<file path="src/rtl/riscv_front_pkg.sv">
// Shared constants, enums and the ALU-function decoder for the RV32I front pipeline.
package riscv_front_pkg;

    localparam int XLEN = 32;

    localparam logic [6:0] OPC_RTYPE  = 7'b0110011;
    localparam logic [6:0] OPC_IALU   = 7'b0010011;
    localparam logic [6:0] OPC_LOAD   = 7'b0000011;
    localparam logic [6:0] OPC_STORE  = 7'b0100011;
    localparam logic [6:0] OPC_BRANCH = 7'b1100011;

    localparam logic [31:0] NOP_INSTR = 32'h0000_0013;

    // Bit positions inside ex_ctrl / mem_ctrl / wb_ctrl
    localparam int EX_ALU_SRC    = 2;
    localparam int MEM_IS_BRANCH = 2;
    localparam int MEM_READ      = 1;
    localparam int MEM_WRITE     = 0;
    localparam int WB_REG_WRITE  = 1;
    localparam int WB_MEM_TO_REG = 0;

    typedef enum logic [1:0] {
        ALUOP_ADD   = 2'b00,
        ALUOP_SUB   = 2'b01,
        ALUOP_FUNCT = 2'b10
    } alu_op_t;

    typedef enum logic [3:0] {
        ALU_ADD, ALU_SUB, ALU_SLL, ALU_SLT, ALU_SLTU,
        ALU_XOR, ALU_SRL, ALU_SRA, ALU_OR, ALU_AND
    } alu_fn_t;

    function automatic alu_fn_t aluFunc(input logic [1:0] aluOp, input logic [2:0] funct3,
                                        input logic funct7b5, input logic isRtype);
        alu_fn_t fn;
        fn = ALU_ADD;
        if (aluOp == ALUOP_SUB) begin
            fn = ALU_SUB;
        end else if (aluOp == ALUOP_FUNCT) begin
            case (funct3)
                3'b000:  fn = (isRtype && funct7b5) ? ALU_SUB : ALU_ADD;
                3'b001:  fn = ALU_SLL;
                3'b010:  fn = ALU_SLT;
                3'b011:  fn = ALU_SLTU;
                3'b100:  fn = ALU_XOR;
                3'b101:  fn = funct7b5 ? ALU_SRA : ALU_SRL;
                3'b110:  fn = ALU_OR;
                default: fn = ALU_AND;
            endcase
        end
        return fn;
    endfunction

endpackage

</file>
<file path="src/rtl/riscv_front_pipe_regfile.sv">
// 32x32 register file: two combinational read ports with same-cycle write bypass, x0 reads zero.
module riscv_front_regfile
    import riscv_front_pkg::*;
(
    input  logic            clk,
    input  logic            wrEn,
    input  logic [4:0]      wrAddr,
    input  logic [XLEN-1:0] wrData,
    input  logic [4:0]      rdAddrA,
    input  logic [4:0]      rdAddrB,
    output logic [XLEN-1:0] rdDataA,
    output logic [XLEN-1:0] rdDataB
);

    logic [XLEN-1:0]            regs [32];
    logic [1:0][4:0]            rdAddr;
    logic [1:0][XLEN-1:0]       rdData;

    always_ff @(posedge clk) begin
        if (wrEn && wrAddr != 5'd0) begin
            regs[wrAddr] <= wrData;
        end
    end

    assign rdAddr[0] = rdAddrA;
    assign rdAddr[1] = rdAddrB;

    for (genvar gi = 0; gi < 2; gi++) begin : g_rd
        assign rdData[gi] = (rdAddr[gi] == 5'd0) ? '0 :
                            (wrEn && wrAddr == rdAddr[gi]) ? wrData :
                            regs[rdAddr[gi]];
    end

    assign rdDataA = rdData[0];
    assign rdDataB = rdData[1];

endmodule

</file>
<file path="src/rtl/riscv_front_pipe.sv">
// IF/ID/EX stages of the RV32I pipeline ending at the EX/MEM register.
// Define FORWARD_EN to enable EX-stage operand forwarding from EX/MEM and write-back.
module riscv_front_pipe
    import riscv_front_pkg::*;
#(
    parameter logic [31:0] RESET_PC = 32'h0000_0000
) (
    input  logic        clk,
    input  logic        reset,
    input  logic        branch,
    input  logic [31:0] branch_addr,
    input  logic        pc_write,
    input  logic        ifid_write,
    output logic [31:0] imem_addr,
    input  logic [31:0] imem_rdata,
    input  logic        wb_reg_write,
    input  logic [4:0]  wb_rd,
    input  logic [31:0] wb_data,
    output logic [4:0]  exmem_rd,
    output logic [31:0] exmem_alu,
    output logic [31:0] exmem_reg2,
    output logic        exmem_zero,
    output logic [31:0] exmem_branch_target,
    output logic [2:0]  exmem_mem_ctrl,
    output logic [1:0]  exmem_wb_ctrl
);

    logic [31:0] pcReg, pcNext;
    logic [31:0] ifidInstrReg, ifidPcReg;

    assign imem_addr = pcReg;

    always_comb begin
        pcNext = pcReg;
        if (branch)        pcNext = branch_addr;
        else if (pc_write) pcNext = pcReg + 32'd4;
    end

    always_ff @(posedge clk) begin
        if (reset) pcReg <= RESET_PC;
        else       pcReg <= pcNext;
    end

    always_ff @(posedge clk) begin
        if (reset || branch) begin
            ifidInstrReg <= NOP_INSTR;
            ifidPcReg    <= '0;
        end else if (ifid_write) begin
            ifidInstrReg <= imem_rdata;
            ifidPcReg    <= pcReg;
        end
    end

    logic [6:0]  opcode;
    logic [31:0] iImm, sImm, bImm, immSel, rs1Val, rs2Val;
    logic [2:0]  exCtrl, memCtrl;
    logic [1:0]  wbCtrl;

    assign opcode = ifidInstrReg[6:0];
    assign iImm = {{20{ifidInstrReg[31]}}, ifidInstrReg[31:20]};
    assign sImm = {{20{ifidInstrReg[31]}}, ifidInstrReg[31:25], ifidInstrReg[11:7]};
    assign bImm = {{19{ifidInstrReg[31]}}, ifidInstrReg[31], ifidInstrReg[7],
                   ifidInstrReg[30:25], ifidInstrReg[11:8], 1'b0};

    always_comb begin
        exCtrl  = '0;
        memCtrl = '0;
        wbCtrl  = '0;
        immSel  = iImm;
        case (opcode)
            OPC_RTYPE: begin
                exCtrl = {1'b0, ALUOP_FUNCT};
                wbCtrl[WB_REG_WRITE] = 1'b1;
            end
            OPC_IALU: begin
                exCtrl = {1'b1, ALUOP_FUNCT};
                wbCtrl[WB_REG_WRITE] = 1'b1;
            end
            OPC_LOAD: begin
                exCtrl = {1'b1, ALUOP_ADD};
                memCtrl[MEM_READ]     = 1'b1;
                wbCtrl[WB_REG_WRITE]  = 1'b1;
                wbCtrl[WB_MEM_TO_REG] = 1'b1;
            end
            OPC_STORE: begin
                exCtrl = {1'b1, ALUOP_ADD};
                memCtrl[MEM_WRITE] = 1'b1;
                immSel = sImm;
            end
            OPC_BRANCH: begin
                exCtrl = {1'b0, ALUOP_SUB};
                memCtrl[MEM_IS_BRANCH] = 1'b1;
                immSel = bImm;
            end
            default: ;
        endcase
    end

    riscv_front_regfile u_regfile (
        .clk     (clk),
        .wrEn    (wb_reg_write),
        .wrAddr  (wb_rd),
        .wrData  (wb_data),
        .rdAddrA (ifidInstrReg[19:15]),
        .rdAddrB (ifidInstrReg[24:20]),
        .rdDataA (rs1Val),
        .rdDataB (rs2Val)
    );

    logic [31:0] idexPcReg, idexRs1ValReg, idexRs2ValReg, idexImmReg, idexBImmReg;
    logic [4:0]  idexRdReg;
    logic [2:0]  idexFunct3Reg, idexExReg, idexMemReg;
    logic [1:0]  idexWbReg;
    logic        idexFunct7b5Reg, idexIsRtypeReg;
`ifdef FORWARD_EN
    logic [4:0]  idexRs1Reg, idexRs2Reg;
`endif

    always_ff @(posedge clk) begin
        if (reset) begin
            idexPcReg       <= '0;
            idexRs1ValReg   <= '0;
            idexRs2ValReg   <= '0;
            idexImmReg      <= '0;
            idexBImmReg     <= '0;
            idexRdReg       <= '0;
            idexFunct3Reg   <= '0;
            idexFunct7b5Reg <= 1'b0;
            idexIsRtypeReg  <= 1'b0;
            idexExReg       <= '0;
            idexMemReg      <= '0;
            idexWbReg       <= '0;
`ifdef FORWARD_EN
            idexRs1Reg      <= '0;
            idexRs2Reg      <= '0;
`endif
        end else begin
            idexPcReg       <= ifidPcReg;
            idexRs1ValReg   <= rs1Val;
            idexRs2ValReg   <= rs2Val;
            idexImmReg      <= immSel;
            idexBImmReg     <= bImm;
            idexRdReg       <= ifidInstrReg[11:7];
            idexFunct3Reg   <= ifidInstrReg[14:12];
            idexFunct7b5Reg <= ifidInstrReg[30];
            idexIsRtypeReg  <= (opcode == OPC_RTYPE);
`ifdef FORWARD_EN
            idexRs1Reg      <= ifidInstrReg[19:15];
            idexRs2Reg      <= ifidInstrReg[24:20];
`endif
            // A redirect turns the instruction now entering EX into a bubble
            idexExReg       <= branch ? 3'b000 : exCtrl;
            idexMemReg      <= branch ? 3'b000 : memCtrl;
            idexWbReg       <= branch ? 2'b00  : wbCtrl;
        end
    end

    logic [31:0] opA, opB, aluB, aluResult;
    logic [4:0]  shamt;
    alu_fn_t     aluFnSel;

`ifdef FORWARD_EN
    // Loads are excluded from EX/MEM forwarding: their data is not known until MEM.
    function automatic logic [31:0] fwd(input logic [4:0] src, input logic [31:0] idexVal);
        if (exmem_wb_ctrl[WB_REG_WRITE] && !exmem_wb_ctrl[WB_MEM_TO_REG] &&
            exmem_rd != 5'd0 && exmem_rd == src)
            return exmem_alu;
        else if (wb_reg_write && wb_rd != 5'd0 && wb_rd == src)
            return wb_data;
        else
            return idexVal;
    endfunction

    assign opA = fwd(idexRs1Reg, idexRs1ValReg);
    assign opB = fwd(idexRs2Reg, idexRs2ValReg);
`else
    assign opA = idexRs1ValReg;
    assign opB = idexRs2ValReg;
`endif

    assign aluB     = idexExReg[EX_ALU_SRC] ? idexImmReg : opB;
    assign shamt    = aluB[4:0];
    assign aluFnSel = aluFunc(idexExReg[1:0], idexFunct3Reg, idexFunct7b5Reg, idexIsRtypeReg);

    always_comb begin
        case (aluFnSel)
            ALU_SUB:  aluResult = opA - aluB;
            ALU_SLL:  aluResult = opA << shamt;
            ALU_SLT:  aluResult = {31'b0, $signed(opA) < $signed(aluB)};
            ALU_SLTU: aluResult = {31'b0, opA < aluB};
            ALU_XOR:  aluResult = opA ^ aluB;
            ALU_SRL:  aluResult = opA >> shamt;
            ALU_SRA:  aluResult = 32'($signed(opA) >>> shamt);
            ALU_OR:   aluResult = opA | aluB;
            ALU_AND:  aluResult = opA & aluB;
            default:  aluResult = opA + aluB;
        endcase
    end

    always_ff @(posedge clk) begin
        if (reset) begin
            exmem_rd            <= '0;
            exmem_alu           <= '0;
            exmem_reg2          <= '0;
            exmem_zero          <= 1'b0;
            exmem_branch_target <= '0;
            exmem_mem_ctrl      <= '0;
            exmem_wb_ctrl       <= '0;
        end else begin
            exmem_rd            <= idexRdReg;
            exmem_alu           <= aluResult;
            exmem_reg2          <= opB;
            exmem_zero          <= (aluResult == 32'd0);
            exmem_branch_target <= idexPcReg + idexBImmReg;
            exmem_mem_ctrl      <= idexMemReg;
            exmem_wb_ctrl       <= idexWbReg;
        end
    end

endmodule

</file>
<file path="config.mk">
export PLATFORM = asap7
export DESIGN_NAME = riscv_front_pipe
export DESIGN_NICKNAME = d
export VERILOG_FILES = /design/src/rtl/riscv_front_pkg.sv /design/src/rtl/riscv_front_pipe_regfile.sv /design/src/rtl/riscv_front_pipe.sv
export SDC_FILE = /design/constraint.sdc
export NUM_CORES = 2
export LEC_CHECK = 0
export BUFFER_PORTS_ARGS = -buffer_cell BUFx2_ASAP7_75t_R
export CORE_MARGIN = 1.5
export CORE_UTILIZATION = 45
export CORNER = TC
export CTS_BUF_LIST = BUFx2_ASAP7_75t_R
export DETAILED_ROUTE_END_ITERATION = 12
export GPL_ROUTABILITY_DRIVEN = 0
export HOLD_SLACK_MARGIN = 5.0
export SLEW_MARGIN = 20
export SYNTH_ARGS = -nofsm -noshare
export SYNTH_HDL_FRONTEND = slang
export SYNTH_SLANG_ARGS = --single-unit
export TNS_END_PERCENT = 5
</file>
<file path="constraint.sdc">
# times in ps, capacitances in fF
create_clock -name clk -period 890 [get_ports clk]
set_input_delay 44.5 -clock clk [delete_from_list [all_inputs] [get_ports clk]]
set_output_delay 44.5 -clock clk [all_outputs]
set_load 3 [all_outputs]
</file>
==> summary.md <==
| Metric | Value |
|---|---|
| Status | `finished clean` |
| Place WS | `160 ps` |
| Die Width | `54.5 um` |
| # rows | `190` |
| CP most frequent cell | `AND4x1` |
| Power Dens Cells | `4510 nW/um^2` |
| Cell internal pwr | `3.79 mW` |
| GRT Total Usage | `0.147` |
| Ant. Diodes | `0` |
| Worst-path fanout max | `72` |
| TritonCTS clock tree | `done` |
| WP buf/inv | `1` |
| Register area | `385 um^2` |
| DR iter-0 viols | `2249` |
| Hold buffer count at CTS | `754` |
| Max_cap viols | `0` |
| Slowest cell on crit path | `DFFHQNx3` |
| Boundary Pins | `246` |
| Data arrival, critical path | `911 ps` |
| Vias in the first global route | `83100` |
| Startpoint Class | `flop` |
| Gates resized, CTS repair | `0` |
| Setup Skew | `20.6 ps` |
| I/O Buffers | `245` |
| Clock H-tree levels | `4` |
| Cell family with most CP delay | `simple AND/OR/NAND/NOR gates` |
| Max incr delay on CP | `108 ps` |
| CTS buffer count | `244` |
| Clock root buffer | `BUFx2` |
| Post-DP HPWL | `22800 um` |
| Final nets | `10600` |
| Flops & latches, synth | `1319` |
| Worst-path clk slew | `27 ps` |
| Worst path cell trace | `BUFx6f > AND2x2 > AO21x1 > XNOR2x2 > AND4x1 > AND4x1 > AO221x1 > XNOR2x2 > NAND2x1 > OA211x2 > AND5x1 > AND4x1 > AND4x1 > AND5x2` |
| Post-synth cell types | `52` |
| Syn Nets | `10200` |
| Slew margin rel. | `0.0238` |
| Synth-to-Final Area Change | `5.67%` |
| NetSw | `1.89 mW` |
| Top cells by count, synth | `AO21x1 (1570), DFFHQNx1 (1319), NOR2x1 (1194)` |
| Setup ws final | `127 ps` |
| Die H | `54.5 um` |
| Max-slew violation count | `0` |
| Hold Vio Cnt, Final | `0` |
| Final setup viols | `0` |
| # DRC | `0` |
| DR pass1 iterations | `8` |
| Hold WS | `27.5 ps` |
| Critical path type | `flop to flop` |
| Die area | `2970 um^2` |
| Post-DRT Antenna Nets | `0` |
| Area of the core | `2640 um^2` |
| Critical path capture point type | `flop` |
| Mapped Cells | `10100` |
| Fraction of layout cells with a size suffix above 1 | `0.358` |
| Setup Buffers After CTS | `0` |
| Drt wl/cell | `3.41 um` |
| Clock Power Share | `0.194` |
| CTS Buffer Depth | `4` |
| Minimum clock period | `763 ps` |
| Peak Freq | `1310 MHz` |
| Seq/Total Area, Yosys | `0.323` |
| Comb pwr share | `0.337` |
| Maximum vdd ir drop | `1.52 mV` |
| Worst EP required | `1038 ps` |
| Leakage power | `1070 nW` |
| Synth top area cells | `DFFHQNx1 (32%), AO21x1 (12%), OA211x2 (11%), NOR2x1 (8.8%), NAND2x1 (7.1%)` |
| Setup repair after global routing missed its margin | `false` |
| Routed vias | `98500` |
| Gr ovfl total | `0` |
| Worst-Skew Late Latency | `174 ps` |
| HP Class | `input pin to flop` |
| Synth warnings | `2` |
| Primary FF master, synth | `DFFHQNx1` |
| Yosys top cell area share | `0.323` |
| Vias per cell | `8.74` |
| Mapped Avg Cell Area | `0.118 um^2` |
| Switching Share | `0.332` |
| Multi-input logic area | `704 um^2` |
| Synth Cell Area | `1190 um^2` |
| Total negative slack | `0 ps` |
| Synth area leader | `DFFHQNx1` |
| Sequential Power Share | `0.469` |
| Initial Util | `0.452` |
| WL final | `38400 um` |
| # fillers | `13500` |
| # clock sinks | `1319` |
| Worst Max-Slew Pin Slew | `312 ps` |
| Most instantiated library cell after synthesis | `AO21x1` |
| Pin count of the biggest net entering global routing | `158` |
| Post-synth ARST share | `0` |
| First-pass GRT wire length | `53600 um` |
| Fraction of the cycle the final worst path needs | `0.858` |
[cells in the final DEF, fill, tap and decap left out, drive strengths merged, types with 3 or more instances in the layout]
cell type	n
AND2	413
AND3	160
AND4	43
AND5	19
AO21	1571
AO211	23
AO22	27
AO221	27
AO31	11
AO32	15
AOI21	48
AOI211	21
AOI22	7
AOI221	7
BUF	1534
DFFHQN	1319
FA	3
INV	747
MAJ	50
NAND2	969
NAND3	10
NOR2	1195
NOR3	3
OA21	238
OA211	1163
OA22	47
OA221	10
OA222	9
OA31	4
OA33	8
OAI21	122
OAI22	72
OR2	64
OR3	501
OR4	52
OR5	12
XNOR2	133
XOR2	39
[state kept, by name, summed over array words and instances (netlist names), 13 cells and up]
register             flops
ifidPcReg               32
exmem_reg2              32
imem_addr               32
idexPcReg               32
exmem_branch_target     32
u_regfile.regs         992
ifidInstrReg            32
exmem_alu               32
idexRs1ValReg           32
idexImmReg              13
idexRs2ValReg           32
[kinds of logic after synthesis]
| family | count (synthesis) | share of synthesized area |
|---|---|---|
| AND/OR/NAND/NOR | 3441 | 0.256 |
| adder cells (fa/ha/maj) | 53 | 0.00602 |
| XOR/XNOR | 172 | 0.0231 |
| AO/OA/AOI/OAI | 3432 | 0.305 |
| flip-flops | 1319 | 0.323 |
| buffers and inverters | 1685 | 0.0872 |
[metal layers]
layer	vias to the layer above	track usage	wire length [um]
M3	7818	0.297	18200
M4	870	0.0445	5000
M1	35600	-	-
M2	54200	0.341	13900
M5	18	0.0341	1320
M7	-	0.000778	30
M6	8	0.0000207	7
[power groups by stage]
stage | registers [mW] | clock network (mW) | logic [mW]
floorplan | 2.68 | 0 | 1.66
global placement | 2.73 | 0 | 1.80
detailed placement | 2.73 | 0 | 1.81
CTS | 2.66 | 1.10 | 1.88
global route | 2.69 | 1.17 | 1.99
finish | 2.67 | 1.10 | 1.92
[path summary, 6_finish.rpt]
check | from | to | slack (ps) | cells past startpoint
hold reg to reg | ifidPcReg[26] | idexPcReg[26] | 42 | 1
setup / recovery | idexExReg[2] | exmem_zero | 127 | 14
setup reg to reg | idexExReg[2] | exmem_zero | 127 | 14
hold / removal | wb_data[29] | u_regfile.regs[23][29] | 27 | 7
[worst reg2reg max path: cells and delay by family (launching register included)]
family                    cells  stage delay (ps)
AOI/OAI and AO/OA             3              111
and+or+nand+nor               8              387
DFF                           1              108
xor gates and xnor gates      2               97
buffers and inverters         1               45
[final cells by class]
class | instances | area share
Sequential cell | 1319 | 0.305
Multi-Input combinational cell | 7098 | 0.559
Timing Repair Buffer | 1169 | 0.0747
Clock inverter | 50 | 0.00241
Clock buffer | 365 | 0.0211
Tap cell | 572 | 0.0132
Inverter | 697 | 0.0245
[through the flow]
step                       util  power [mW]  cells  cell area (um^2)
after global placement    0.443        4.53  10100              1170
after detailed placement  0.443        4.55  10100              1170
after floorplan               -        4.34  10100              1190
after CTS                 0.475        5.65  11200              1250
after global routing      0.477        5.85  11300              1260
final                     0.477        5.68  11300              1260
(Power assumes the default switching activity.)
